===== config.mk =====
export PLATFORM = ihp-sg13g2
export DESIGN_NAME = multicycle_control_v2
export DESIGN_NICKNAME = d
export VERILOG_FILES = /design/src/rtl/multicycle_control_v2_pkg.sv /design/src/rtl/ctrl_decode_rom.sv /design/src/rtl/multicycle_control_v2.sv
export SDC_FILE = /design/constraint.sdc
export NUM_CORES = 1
export LEC_CHECK = 0
export ABC_AREA = 1
export BUFFER_PORTS_ARGS = -buffer_cell sg13g2_buf_2
export CORE_AREA = 20 20 108 111
export CTS_CLUSTER_SIZE = 4
export DETAILED_ROUTE_END_ITERATION = 12
export DIE_AREA = 0 0 128 131
export PLACE_DENSITY_LB_ADDON = 0.1
export SLEW_MARGIN = 25
export SYNTH_ARGS = -nofsm -noshare
export SYNTH_HDL_FRONTEND = slang
export SYNTH_SLANG_ARGS = --single-unit
export TNS_END_PERCENT = 1

===== constraint.sdc =====
create_clock -name clk -period 2.6 [get_ports clk]
set_input_delay 0.52 -clock clk [delete_from_list [all_inputs] [get_ports clk]]
set_output_delay 0.52 -clock clk [all_outputs]
set_load 0.005 [all_outputs]

===== src/rtl/multicycle_control_v2_pkg.sv =====
// multicycle_ctrl_pkg: opcodes, FSM states and datapath select encodings for the multicycle control
package multicycle_ctrl_pkg;

    localparam logic [5:0] OP_RTYPE = 6'h00;
    localparam logic [5:0] OP_J     = 6'h02;
    localparam logic [5:0] OP_JAL   = 6'h03;
    localparam logic [5:0] OP_BEQ   = 6'h04;
    localparam logic [5:0] OP_BNE   = 6'h05;
    localparam logic [5:0] OP_ADDI  = 6'h08;
    localparam logic [5:0] OP_SLTI  = 6'h1A;
    localparam logic [5:0] OP_LW    = 6'h23;
    localparam logic [5:0] OP_SW    = 6'h2B;

    typedef enum logic [3:0] {
        FETCH, DECODE, MEMADR, MEMRD, MEMWB, MEMWR, RTEXEC, RTWB,
        IEXEC, IWB, BEQ, BNE, JUMP, JAL, TRAP
    } stateT;

    localparam logic [1:0] ALU_ADD   = 2'b00;
    localparam logic [1:0] ALU_SUB   = 2'b01;
    localparam logic [1:0] ALU_FUNCT = 2'b10;
    localparam logic [1:0] ALU_SLT   = 2'b11;

    localparam logic [2:0] SRCB_B        = 3'b000;
    localparam logic [2:0] SRCB_FOUR     = 3'b001;
    localparam logic [2:0] SRCB_SEXT     = 3'b010;
    localparam logic [2:0] SRCB_SEXT_SH2 = 3'b011;
    localparam logic [2:0] SRCB_ZEXT     = 3'b100;

    localparam logic [1:0] PCSRC_ALU    = 2'b00;
    localparam logic [1:0] PCSRC_ALUOUT = 2'b01;
    localparam logic [1:0] PCSRC_JUMP   = 2'b10;

    localparam logic [1:0] M2R_ALUOUT = 2'b00;
    localparam logic [1:0] M2R_MDR    = 2'b01;
    localparam logic [1:0] M2R_PC     = 2'b10;

    localparam logic [1:0] RDST_RT = 2'b00;
    localparam logic [1:0] RDST_RD = 2'b01;
    localparam logic [1:0] RDST_RA = 2'b10;

    typedef struct packed {
        logic       pcWriteIfNonZero;
        logic       pcWriteIfZero;
        logic       pcWrite;
        logic       iorD;
        logic       memRead;
        logic       memWrite;
        logic [1:0] memToReg;
        logic       irWrite;
        logic [1:0] pcSource;
        logic [1:0] aluOp;
        logic [2:0] aluSrcB;
        logic       aluSrcA;
        logic       regWrite;
        logic [1:0] regDst;
    } ctrlT;

    function automatic logic isLegal(input logic [5:0] op);
        return op inside {OP_RTYPE, OP_J, OP_JAL, OP_BEQ, OP_BNE, OP_ADDI, OP_SLTI, OP_LW, OP_SW};
    endfunction

endpackage


===== src/rtl/ctrl_decode_rom.sv =====
// ctrl_decode_rom: combinational map from FSM state, opcode and memory ready to the datapath strobe bundle
module ctrl_decode_rom
    import multicycle_ctrl_pkg::*;
(
    input  stateT      state,
    input  logic [5:0] opCode,
    input  logic       memReady,
    output ctrlT       ctrl
);

    // every field defaults to 0; each state raises only what it drives
    always_comb begin
        ctrl = '0;
        case (state)
            FETCH: begin
                ctrl.memRead  = 1'b1;
                ctrl.aluSrcB  = SRCB_FOUR;
                ctrl.aluOp    = ALU_ADD;
                ctrl.pcSource = PCSRC_ALU;
                ctrl.irWrite  = memReady;
                ctrl.pcWrite  = memReady;
            end
            DECODE: ctrl.aluSrcB = SRCB_SEXT_SH2;
            MEMADR: begin
                ctrl.aluSrcA = 1'b1;
                ctrl.aluSrcB = SRCB_SEXT;
                ctrl.aluOp   = ALU_ADD;
            end
            MEMRD: begin
                ctrl.memRead = 1'b1;
                ctrl.iorD    = 1'b1;
            end
            MEMWB: begin
                ctrl.regWrite = 1'b1;
                ctrl.regDst   = RDST_RT;
                ctrl.memToReg = M2R_MDR;
            end
            MEMWR: begin
                ctrl.memWrite = 1'b1;
                ctrl.iorD     = 1'b1;
            end
            RTEXEC: begin
                ctrl.aluSrcA = 1'b1;
                ctrl.aluSrcB = SRCB_B;
                ctrl.aluOp   = ALU_FUNCT;
            end
            RTWB: begin
                ctrl.regWrite = 1'b1;
                ctrl.regDst   = RDST_RD;
                ctrl.memToReg = M2R_ALUOUT;
            end
            IEXEC: begin
                ctrl.aluSrcA = 1'b1;
                ctrl.aluSrcB = SRCB_SEXT;
                ctrl.aluOp   = opCode == OP_SLTI ? ALU_SLT : ALU_ADD;
            end
            IWB: begin
                ctrl.regWrite = 1'b1;
                ctrl.regDst   = RDST_RT;
                ctrl.memToReg = M2R_ALUOUT;
            end
            BEQ, BNE: begin
                ctrl.aluSrcA          = 1'b1;
                ctrl.aluSrcB          = SRCB_B;
                ctrl.aluOp            = ALU_SUB;
                ctrl.pcSource         = PCSRC_ALUOUT;
                ctrl.pcWriteIfZero    = state == BEQ;
                ctrl.pcWriteIfNonZero = state == BNE;
            end
            JUMP: begin
                ctrl.pcWrite  = 1'b1;
                ctrl.pcSource = PCSRC_JUMP;
            end
            JAL: begin
                ctrl.pcWrite  = 1'b1;
                ctrl.pcSource = PCSRC_JUMP;
                ctrl.regWrite = 1'b1;
                ctrl.regDst   = RDST_RA;
                ctrl.memToReg = M2R_PC;
            end
            default: ;
        endcase
    end

endmodule


===== src/rtl/multicycle_control_v2.sv =====
// multicycle_control_v2: main control FSM with memory wait states, illegal-opcode trap and retired counter
module multicycle_control_v2
    import multicycle_ctrl_pkg::*;
#(
    parameter bit MEM_HANDSHAKE   = 1'b1,
    parameter bit TRAP_ON_ILLEGAL = 1'b1,
    parameter int CNT_W           = 32
) (
    input  logic             clk,
    input  logic             reset,
    input  logic [5:0]       opCode,
    input  logic             mem_ready,
    output logic             PCWriteIfNonZero,
    output logic             PCWriteIfZero,
    output logic             PCWrite,
    output logic             IorD,
    output logic             MemRead,
    output logic             MemWrite,
    output logic [1:0]       MemToReg,
    output logic             IRWrite,
    output logic [1:0]       PCSource,
    output logic [1:0]       ALUOp,
    output logic [2:0]       ALUSrcB,
    output logic             ALUSrcA,
    output logic             RegWrite,
    output logic [1:0]       RegDst,
    output logic             illegal_op,
    output logic [CNT_W-1:0] retired
);

    stateT state, nextState;
    ctrlT  rom, ctrl;
    logic  ready;

    assign ready = MEM_HANDSHAKE ? mem_ready : 1'b1;

    ctrl_decode_rom uRom (
        .state   (state),
        .opCode  (opCode),
        .memReady(ready),
        .ctrl    (rom)
    );

    // reset low must silence the datapath immediately, even though FETCH itself drives MemRead
    assign ctrl             = reset ? rom : '0;
    assign PCWriteIfNonZero = ctrl.pcWriteIfNonZero;
    assign PCWriteIfZero    = ctrl.pcWriteIfZero;
    assign PCWrite          = ctrl.pcWrite;
    assign IorD             = ctrl.iorD;
    assign MemRead          = ctrl.memRead;
    assign MemWrite         = ctrl.memWrite;
    assign MemToReg         = ctrl.memToReg;
    assign IRWrite          = ctrl.irWrite;
    assign PCSource         = ctrl.pcSource;
    assign ALUOp            = ctrl.aluOp;
    assign ALUSrcB          = ctrl.aluSrcB;
    assign ALUSrcA          = ctrl.aluSrcA;
    assign RegWrite         = ctrl.regWrite;
    assign RegDst           = ctrl.regDst;

    // parked in TRAP, or a single DECODE-cycle pulse when illegal opcodes just fall back to FETCH
    assign illegal_op = reset && (state == TRAP || (!TRAP_ON_ILLEGAL && state == DECODE && !isLegal(opCode)));

    // next-state sequencing; memory states hold until the access completes
    always_comb begin
        nextState = state;
        case (state)
            FETCH:  nextState = ready ? DECODE : FETCH;
            DECODE: begin
                case (opCode)
                    OP_LW, OP_SW:     nextState = MEMADR;
                    OP_RTYPE:         nextState = RTEXEC;
                    OP_ADDI, OP_SLTI: nextState = IEXEC;
                    OP_BEQ:           nextState = BEQ;
                    OP_BNE:           nextState = BNE;
                    OP_J:             nextState = JUMP;
                    OP_JAL:           nextState = JAL;
                    default:          nextState = TRAP_ON_ILLEGAL ? TRAP : FETCH;
                endcase
            end
            MEMADR: nextState = opCode == OP_LW ? MEMRD : MEMWR;
            MEMRD:  nextState = ready ? MEMWB : MEMRD;
            MEMWR:  nextState = ready ? FETCH : MEMWR;
            RTEXEC: nextState = RTWB;
            IEXEC:  nextState = IWB;
            TRAP:   nextState = TRAP;
            default: nextState = FETCH;
        endcase
    end

    // state register and retired count; a return to FETCH from past DECODE completes an instruction
    always_ff @(posedge clk or negedge reset) begin
        if (!reset) begin
            state   <= FETCH;
            retired <= '0;
        end else begin
            state <= nextState;
            if (nextState == FETCH && state != FETCH && state != DECODE)
                retired <= retired + CNT_W'(1);
        end
    end

endmodule


==> flow_summary.json, run 1 <==
{
  "status": "completed",
  "drtPass1Iterations": 4,
  "min_from": "retired[6]",
  "clock_path_buffers": 2,
  "critPathKind": "input port to flip-flop",
  "n_antenna_cell": 0,
  "drt_iter0_markers": 55,
  "critical_path_buf_inv_count": 1,
  "power.leakage_nw": 213,
  "ys_warn_count": 1,
  "drv_slew": 0,
  "powerDensity_nw_per_um2": 357,
  "slowest_stage": "nand3_1",
  "drive_gt1_frac": 0.245,
  "yosysTopAreaCell": "dfrbpq_1",
  "postSynthCellCount": 265,
  "ys_top_cells_by_area": "dfrbpq_1 47%, nand2_1 7.4%, nor2_1 7.4%",
  "wl_metal4_um": 92,
  "grt_pass1_wl_mm": 11.3,
  "gr-total-overflow": 0,
  "min_path_type": "flip-flop to flip-flop",
  "cts_made_buffers": 9,
  "rows": 23,
  "nWellTaps": 0,
  "dieHeight_um": 131,
  "io_pins": 62,
  "reg2regPathDepth": 16,
  "clk_pin_slew_ns": 0.04,
  "r2r_start": "state[1]",
  "ant_nets": 0,
  "ir_drop_mv": 5.01,
  "nNetsFinal": 350,
  "vias": 1802,
  "io_buffers": 60,
  "wl_metal2_mm": 3.67,
  "period_needed_ns": 2.19,
  "wl_mm": 7.07,
  "path_cells": "buf_2 > nor2_2 > nand2_2 > nor2_2 > nor2b_1 > nor2_1 > nand2_1 > nor2_1 > nand3_1 > nor3_2 > nand4_1 > nor3_2 > nand3_1 > nor2b_1 > nor2_1 > nor2b_1",
  "initial_utilization": 0.490,
  "cts_sinks": 36,
  "tightest_slew_ns": 0.323,
  "avgSynthCellArea_um2": 14.1,
  "core_area_um2": 7640,
  "n_fill_cell": 451,
  "cts_tree": "built",
  "die-area_um2": 16800,
  "pre_cts_slack_ns": 0.173,
  "syn-num-nets": 274,
  "worst_setup_path_start_kind": "input port",
  "skew_ns": 0.00388,
  "drv_fanout": 0,
  "die_w_um": 128,
  "syn2layout_area_growth_pct": 19.6,
  "rsz0062_at_grt": "no",
  "arrival_ns": 2.29,
  "cts_hold_buf": 0,
  "yosysUniqueCellTypes": 23,
  "hold-path-cell-count": 1,
  "worst-r2r-setup-slack_ns": 0.45,
  "cp_top_family": "simple AND/OR/NAND/NOR gates",
  "max_freq_mhz": 457,
  "cts_max_level": 3,
  "cp-end-kind": "flip-flop",
  "cts_root_buf": "buf_4",
  "vias_per_cell": 5.25,
  "cts-resized-gates": 0,
  "layout_setup_ws_ns": 0.412,
  "place.gp.congestion": 0.505,
  "drv_cap": 0,
  "grt_use_total": 0.0604,
  "grt_pass1_vias": 1870,
  "hold_end": "retired[6]",
  "utilization": 0.586,
  "dp_hpwl_mm": 5.83,
  "finalCritPeriodShare": 0.842,
  "drc": 0,
  "metal3_wirelength_mm": 3.30,
  "clk_latency_ns": 0.22,
  "slowest_delay_ns": 0.21,
  "tns_ns": 0,
  "ys_seq_elements": 36,
  "path_max_fanout": 5,
  "netlist_area_um2": 3740,
  "post_drt_wl_per_cell_um": 20.6,
  "cp.required_ns": 2.70,
  "grt_max_degree": 9,
  "synth_top_area_share": 0.471,
  "cts_setup_buffers": 0,
  "antenna_found_initial": 0,
  "r2r_end": "retired[26]",
  "finalHoldViolCount": 0,
  "setup_violations": 0,
  "seq_area_frac_synth": 0.471,
  "slew_headroom": 0.871
}
-- cell type report --
type / instances / area [µm²] / area share
clock buffers: 9 / 131 / 0.0292
multi-input cells: 181 / 1710 / 0.381
repair buffers: 68 / 602 / 0.135
tie cells: 1 / 7.26 / 0.00162
inverters: 44 / 245 / 0.0547
flip-flops and latches: 36 / 1760 / 0.394
clock inverters: 4 / 21.8 / 0.00486
-- state kept, by name, summed over array words and instances (netlist names) --
register	cells
state	4
retired	32
-- layer usage --
metal,share of wire,global-route usage
Metal2,0.52,0.151
Metal3,0.47,0.0959
Metal4,0.013,0
Metal5,0,0
-- through the flow --
| stage | instance area [µm²] | hold slack, ns | instances | power (W) |
|---|---|---|---|---|
| floorplan | 3740 | 0.264 | 265 | 0.00118 |
| global placement | 4330 | 0.270 | 330 | 0.00136 |
| detailed placement | 4330 | 0.283 | 330 | 0.00136 |
| CTS | 4480 | 0.294 | 343 | 0.00162 |
| global route | 4480 | 0.305 | 343 | 0.00171 |
| finish | 4480 | 0.289 | 343 | 0.00160 |
-- logic make-up (layout without fill, tap and decap cells) --
group                  after synthesis  after routing  synth area share
other                                1              1           0.00194
flip-flops                          36             36             0.471
AO/OA/AOI/OAI                       14             14            0.0349
XOR/XNOR                            25             25            0.0969
buffers and inverters               47            125            0.0712
AND/OR/NAND/NOR                    142            142             0.324
-- synthesized netlist by cell type --
| master | instances |
|---|---|
| buf_1 | 3 |
| inv_2 | 3 |
| nand2_1 | 38 |
| nand3_1 | 14 |
| a21oi_1 | 8 |
| dfrbpq_1 | 36 |
| nand4_1 | 9 |
| xnor2_1 | 16 |
| and2_1 | 2 |
| nor2b_1 | 13 |
| or2_1 | 1 |
| a21o_1 | 1 |
| nor3_2 | 4 |
| nor2_2 | 6 |
| inv_1 | 41 |
| nor4_1 | 2 |
| nand2_2 | 2 |
| tielo | 1 |
| nor3_1 | 10 |
| xor2_1 | 9 |
| nor2_1 | 38 |
| nand2b_1 | 3 |
| o21ai_1 | 5 |
-- power by group --
| part | total, W | switching, W | internal, W |
|---|---|---|---|
| sequential | 0.000929 | 0.0000651 | 0.000864 |
| clock | 0.000254 | 0.000123 | 0.000131 |
| combinational | 0.000415 | 0.000236 | 0.000179 |
| total | 0.00160 | 0.000424 | 0.00117 |
-- cell usage in the layout (no fill, tap or decap), drive strengths merged --
cell type / synthesis / routed
tielo: 1 / 1
inv: 44 / 48
xnor2: 16 / 16
buf: 3 / 77
a21oi: 8 / 8
o21ai: 5 / 5
nand2b: 3 / 3
nor3: 14 / 14
or2: 1 / 1
nor2: 44 / 44
a21o: 1 / 1
nand2: 40 / 40
nand3: 14 / 14
and2: 2 / 2
nand4: 9 / 9
dfrbpq: 36 / 36
nor4: 2 / 2
xor2: 9 / 9
nor2b: 13 / 13
-- worst max-delay path by stage --
stage,cells past startpoint,end,slack (ns),startpoint
2_1_floorplan,15,retired[24],0.55,opCode[3]
3_3_place_gp,16,retired[24],0.26,opCode[2]
3_5_place_dp,16,retired[24],0.17,opCode[2]
4_1_cts,16,retired[26],0.39,opCode[2]
5_1_grt,16,retired[25],0.17,opCode[2]
6_report,16,retired[26],0.41,opCode[2]
Note: power is estimated with default switching activity, not from simulation.
==> inputs of run 2 (changes only) <==
==> constraint.sdc (replaced) <==
create_clock -name clk -period 2.16 [get_ports clk]
set_input_delay 0.432 -clock clk [delete_from_list [all_inputs] [get_ports clk]]
set_output_delay 0.432 -clock clk [all_outputs]
set_load 0.005 [all_outputs]
==> run 2 against run 1 <==
Against the previous run: cell count grew 2.0%; routed wire length grew 1.6%; sequential cell count is the same; clock power grew 21%; total power grew 21%; highest routed layer unchanged; utilization grew 0.90 points; sequential share of layout area shrank 0.60 points.
==> flow_summary.json, run 2 (synthesis results as in run 1) <==
{
  "die-area_um2": 16800,
  "grt_use_total": 0.0609,
  "cts_max_level": 3,
  "powerDensity_nw_per_um2": 425,
  "vias_per_cell": 5.13,
  "cp-end-kind": "flip-flop",
  "cts_made_buffers": 9,
  "layout_common_cells": "60 x buf_2, 45 x inv_1, 38 x nor2_1, 38 x nand2_1, 36 x dfrbpq_1",
  "clk_pin_slew_ns": 0.04,
  "period_needed_ns": 1.93,
  "setup_violations": 0,
  "placed_area_um2": 4360,
  "slew_headroom": 0.912,
  "antenna_found_initial": 0,
  "cp_top_family": "simple AND/OR/NAND/NOR gates",
  "grt_max_degree": 9,
  "finalCritPeriodShare": 0.895,
  "dieHeight_um": 131,
  "dp_hpwl_mm": 5.84,
  "finalHoldViolCount": 0,
  "place.gp.congestion": 0.507,
  "ant_nets": 0,
  "top_regs": "retired x32, state x4",
  "cp.required_ns": 2.24,
  "clk_latency_ns": 0.22,
  "slowest_stage": "dfrbpq_1",
  "cts_root_buf": "buf_4",
  "final_common_cell": "buf_2",
  "path_max_fanout": 8,
  "worst_setup_path_start_kind": "flip-flop",
  "cts_sinks": 36,
  "drv_fanout": 0,
  "tns_ns": 0,
  "status": "completed",
  "grt_pass1_wl_mm": 11.5,
  "gr-total-overflow": 0,
  "drv_slew": 0,
  "pre_cts_slack_ns": -0.0198,
  "fin_area_um2": 4550,
  "tightest_slew_ns": 0.220,
  "die_w_um": 128,
  "min_path_type": "flip-flop to flip-flop",
  "grt_pass1_vias": 1975,
  "io_buffers": 60,
  "skew_ns": 0.00455,
  "path_cells": "nor2_1 > inv_2 > nor2_2 > nor2_2 > nand2_1 > nor2_1 > nand2_1 > nor2_1 > nand3_1 > buf_1 > nor4_2 > nand4_1 > nor3_1 > buf_1 > xor2_1",
  "rows": 23,
  "n_antenna_cell": 0,
  "critPathMostFrequentCell": "nor2_1",
  "cts_tree": "built",
  "core_area_um2": 7640,
  "drv_cap": 0,
  "largest_reg_flops": 32,
  "arrival_ns": 2.02,
  "io_pins": 62,
  "max_freq_mhz": 517,
  "clock_path_buffers": 2,
  "drive_gt1_frac": 0.246,
  "initial_utilization": 0.490,
  "wl_mm": 7.18,
  "layout_setup_ws_ns": 0.226,
  "utilization": 0.595,
  "regMostFlops": "retired",
  "worst-r2r-setup-slack_ns": 0.23,
  "slowest_delay_ns": 0.27,
  "critical_path_buf_inv_count": 3,
  "nNetsFinal": 357,
  "critPathKind": "flip-flop to flip-flop",
  "timing.hold.ws_ns": 0.277,
  "drc": 0,
  "rsz0062_at_grt": "no",
  "nWellTaps": 0,
  "post_drt_wl_per_cell_um": 20.5,
  "drtPass1Iterations": 4,
  "vias": 1795,
  "syn2layout_area_growth_pct": 21.4,
  "drt_iter0_markers": 47,
  "power.leakage_nw": 213,
  "ir_drop_mv": 3.06
}
[run 2: power by group]
part,internal (W),switching (W)
sequential,0.00104,0.0000812
clock,0.000158,0.000148
combinational,0.000215,0.000288
[run 2: path summary, 6_finish.rpt]
check                      depth (start not counted)   startpoint           to
min in group asynchronous                          2        reset  retired[23]
min                                                1  retired[31]  retired[31]
max in group asynchronous                          4        reset  retired[28]
max reg2reg                                       15     state[1]  retired[22]
min reg2reg                                        1  retired[31]  retired[31]
max                                               15     state[1]  retired[22]
[run 2: metrics by stage]
stage	instances	power, W
final	350	0.00193
after global routing	350	0.00205
after CTS	348	0.00195
after floorplan	265	0.00142
after global placement	335	0.00163
after detailed placement	335	0.00163
[run 2: layout make-up]
class	instances	area, µm²
clock inverters	4	21.8
tie cells	1	7.26
clock buffers	9	131
fillers	434	3090
flip-flops and latches	36	1760
multi-input cells	181	1720
repair buffers	75	660
inverters	44	245
[run 2: layer usage]
| metal | vias up | wire (µm) | track usage | share of wire |
|---|---|---|---|---|
| Metal1 | 1018 | - | - | - |
| Metal2 | 769 | 3750 | 0.146 | 0.52 |
| Metal3 | 8 | 3360 | 0.102 | 0.47 |
| Metal4 | 0 | 67 | 0 | 0.0093 |
| Metal5 | - | 0 | 0 | 0 |
[run 2: timing repair]
action / CTS / global route
hold endpoints to repair: 0 / 0
gates resized for setup: 0 / 1
setup buffers: 0 / 2
setup endpoints to repair: 0 / 6
hold buffers: 0 / 0
==> inputs of run 3 (changes only) <==
--- a/config.mk
+++ b/config.mk
@@ -7,10 +7,10 @@
 export LEC_CHECK = 0
 export ABC_AREA = 1
 export BUFFER_PORTS_ARGS = -buffer_cell sg13g2_buf_2
-export CORE_AREA = 20 20 108 111
+export CORE_AREA = 20 20 106 109
 export CTS_CLUSTER_SIZE = 4
 export DETAILED_ROUTE_END_ITERATION = 12
-export DIE_AREA = 0 0 128 131
+export DIE_AREA = 0 0 126 129
 export PLACE_DENSITY_LB_ADDON = 0.1
 export SLEW_MARGIN = 25
 export SYNTH_ARGS = -nofsm -noshare
==> run 3 against run 2 <==
Against the previous run: utilization rose by 4.7 points; total power rose by 0.78%; critical path depth fell by 1; clock-buffer cell count did not move; routed wire length fell by 2.4%; combinational power rose by 2%; critical endpoint is now retired[25]; largest power group unchanged.
==> flow_summary.json, run 3 (synthesis results as in run 1) <==
{
  "status": "completed",
  "core_area_um2": 7110,
  "period_needed_ns": 2.00,
  "min_from": "retired[31]",
  "regMostFlops": "retired",
  "cts_root_buf": "buf_4",
  "worst-r2r-setup-slack_ns": 0.16,
  "drc": 0,
  "vias": 1848,
  "arrival_ns": 2.10,
  "skew_ns": 0.00548,
  "antenna_found_initial": 0,
  "cts_max_level": 3,
  "place.gp.congestion": 0.529,
  "finalHoldViolCount": 0,
  "die-area_um2": 16300,
  "io_pins": 62,
  "ant_nets": 0,
  "min_path_type": "flip-flop to flip-flop",
  "grt_pass1_vias": 1906,
  "hold-path-cell-count": 1,
  "r2r_start": "retired[0]",
  "top_regs": "retired x32, state x4",
  "rows": 22,
  "grt_use_total": 0.0618,
  "cp.required_ns": 2.25,
  "path_max_fanout": 5,
  "drtPass1Iterations": 4,
  "wl_mm": 7.01,
  "post_drt_wl_per_cell_um": 20.0,
  "final_common_cell": "buf_2",
  "cts_sinks": 36,
  "fin_area_um2": 4560,
  "placed_area_um2": 4340,
  "r2r_end": "retired[25]",
  "tightest_slew_ns": 0.212,
  "ir_drop_mv": 6.44,
  "grt_pass1_wl_mm": 11.3,
  "nWellTaps": 0,
  "cts_made_buffers": 9,
  "n_antenna_cell": 0,
  "nNetsFinal": 358,
  "syn2layout_area_growth_pct": 21.9,
  "powerDensity_nw_per_um2": 427,
  "clock_path_buffers": 2,
  "cts_tree": "built",
  "drv_slew": 0,
  "utilization": 0.642,
  "grt_max_degree": 9,
  "drv_cap": 0,
  "setup_violations": 0,
  "dp_hpwl_mm": 5.71,
  "slew_headroom": 0.916,
  "max_freq_mhz": 500,
  "layout_common_cells": "61 x buf_2, 45 x inv_1, 38 x nand2_1",
  "timing.hold.ws_ns": 0.281,
  "die_w_um": 126,
  "reg2regPathDepth": 14,
  "cp-end-kind": "flip-flop",
  "initial_utilization": 0.527,
  "n_fill_cell": 411,
  "crit_start": "retired[0]",
  "cts_hold_buf": 0,
  "gr-total-overflow": 0,
  "drive_gt1_frac": 0.262,
  "largest_reg_flops": 32,
  "finalCritPeriodShare": 0.926,
  "worst_setup_path_start_kind": "flip-flop",
  "drt_iter0_markers": 42,
  "drv_fanout": 0,
  "clk_pin_slew_ns": 0.04,
  "critPathKind": "flip-flop to flip-flop",
  "tns_ns": 0,
  "dieHeight_um": 129,
  "vias_per_cell": 5.26,
  "hold_end": "retired[31]",
  "power.leakage_nw": 176,
  "clk_latency_ns": 0.22,
  "io_buffers": 60
}
[run 3: cell count changes in the layout (fill, tap and decap cells not counted), moves of 2 or more]
cell / change
nor3_2: +2
dfrbpq_1: -4
nor3_1: -2
dfrbpq_2: +4
[run 3: stage by stage]
stage,total power [W],instances,worst slack (ns)
2_1_floorplan,0.00142,265,0.199
3_3_place_gp,0.00163,332,0.0854
3_5_place_dp,0.00163,332,-0.0275
4_1_cts,0.00194,345,0.0630
5_1_grt,0.00207,351,-0.0211
6_report,0.00195,351,0.160
[run 3: worst max-delay path by stage]
stage	cells after the start	slack, ns	to
6_report	14	0.16	retired[25]
5_1_grt	14	-0.02	retired[25]
4_1_cts	12	0.06	retired[29]
3_5_place_dp	16	-0.03	retired[29]
3_3_place_gp	16	0.09	retired[24]
2_1_floorplan	15	0.20	retired[24]
[run 3: area by class of cell]
| class | count | area [µm²] | share of cell area |
|---|---|---|---|
| clock buffer | 9 | 131 | 0.0286 |
| tie | 1 | 7.26 | 0.00159 |
| sequential | 36 | 1770 | 0.388 |
| clock inverter | 4 | 21.8 | 0.00477 |
| inverter | 44 | 245 | 0.0537 |
| multi-input combinational | 181 | 1730 | 0.378 |
| timing repair buffer | 76 | 662 | 0.145 |
[run 3: per-layer routing]
metal   wire length (µm)  vias up  GRT usage
Metal1                 -     1023          -
Metal2              3540      803      0.149
Metal3              3400       22      0.104
Metal4                70        0          0
Metal5                 0        -          0
[run 3: report_power, final]
group,total [W],switching [W],internal (W)
registers,0.00113,0.0000816,0.00105
clock network,0.000306,0.000148,0.000158
logic,0.000512,0.000286,0.000226
total,0.00195,0.000516,0.00143
[run 3: what timing repair did]
item                       in CTS  in global routing
setup buffers                   0                  6
resized for setup               0                  7
setup endpoints to repair       0                  7
[run 3: worst max-delay path, cell delays in order (launching register included)]
cell and delay, ns:
dfrbpq_1 0.23, nand2_1 0.08, nor2b_1 0.07, nand4_1 0.20, nor3_2 0.14, nand4_1 0.13
buf_2 0.12, nor3_2 0.10, nand4_1 0.19, nor3_2 0.18, nand3_1 0.14, buf_1 0.11
inv_1 0.05, nand2b_1 0.07, a21oi_1 0.07
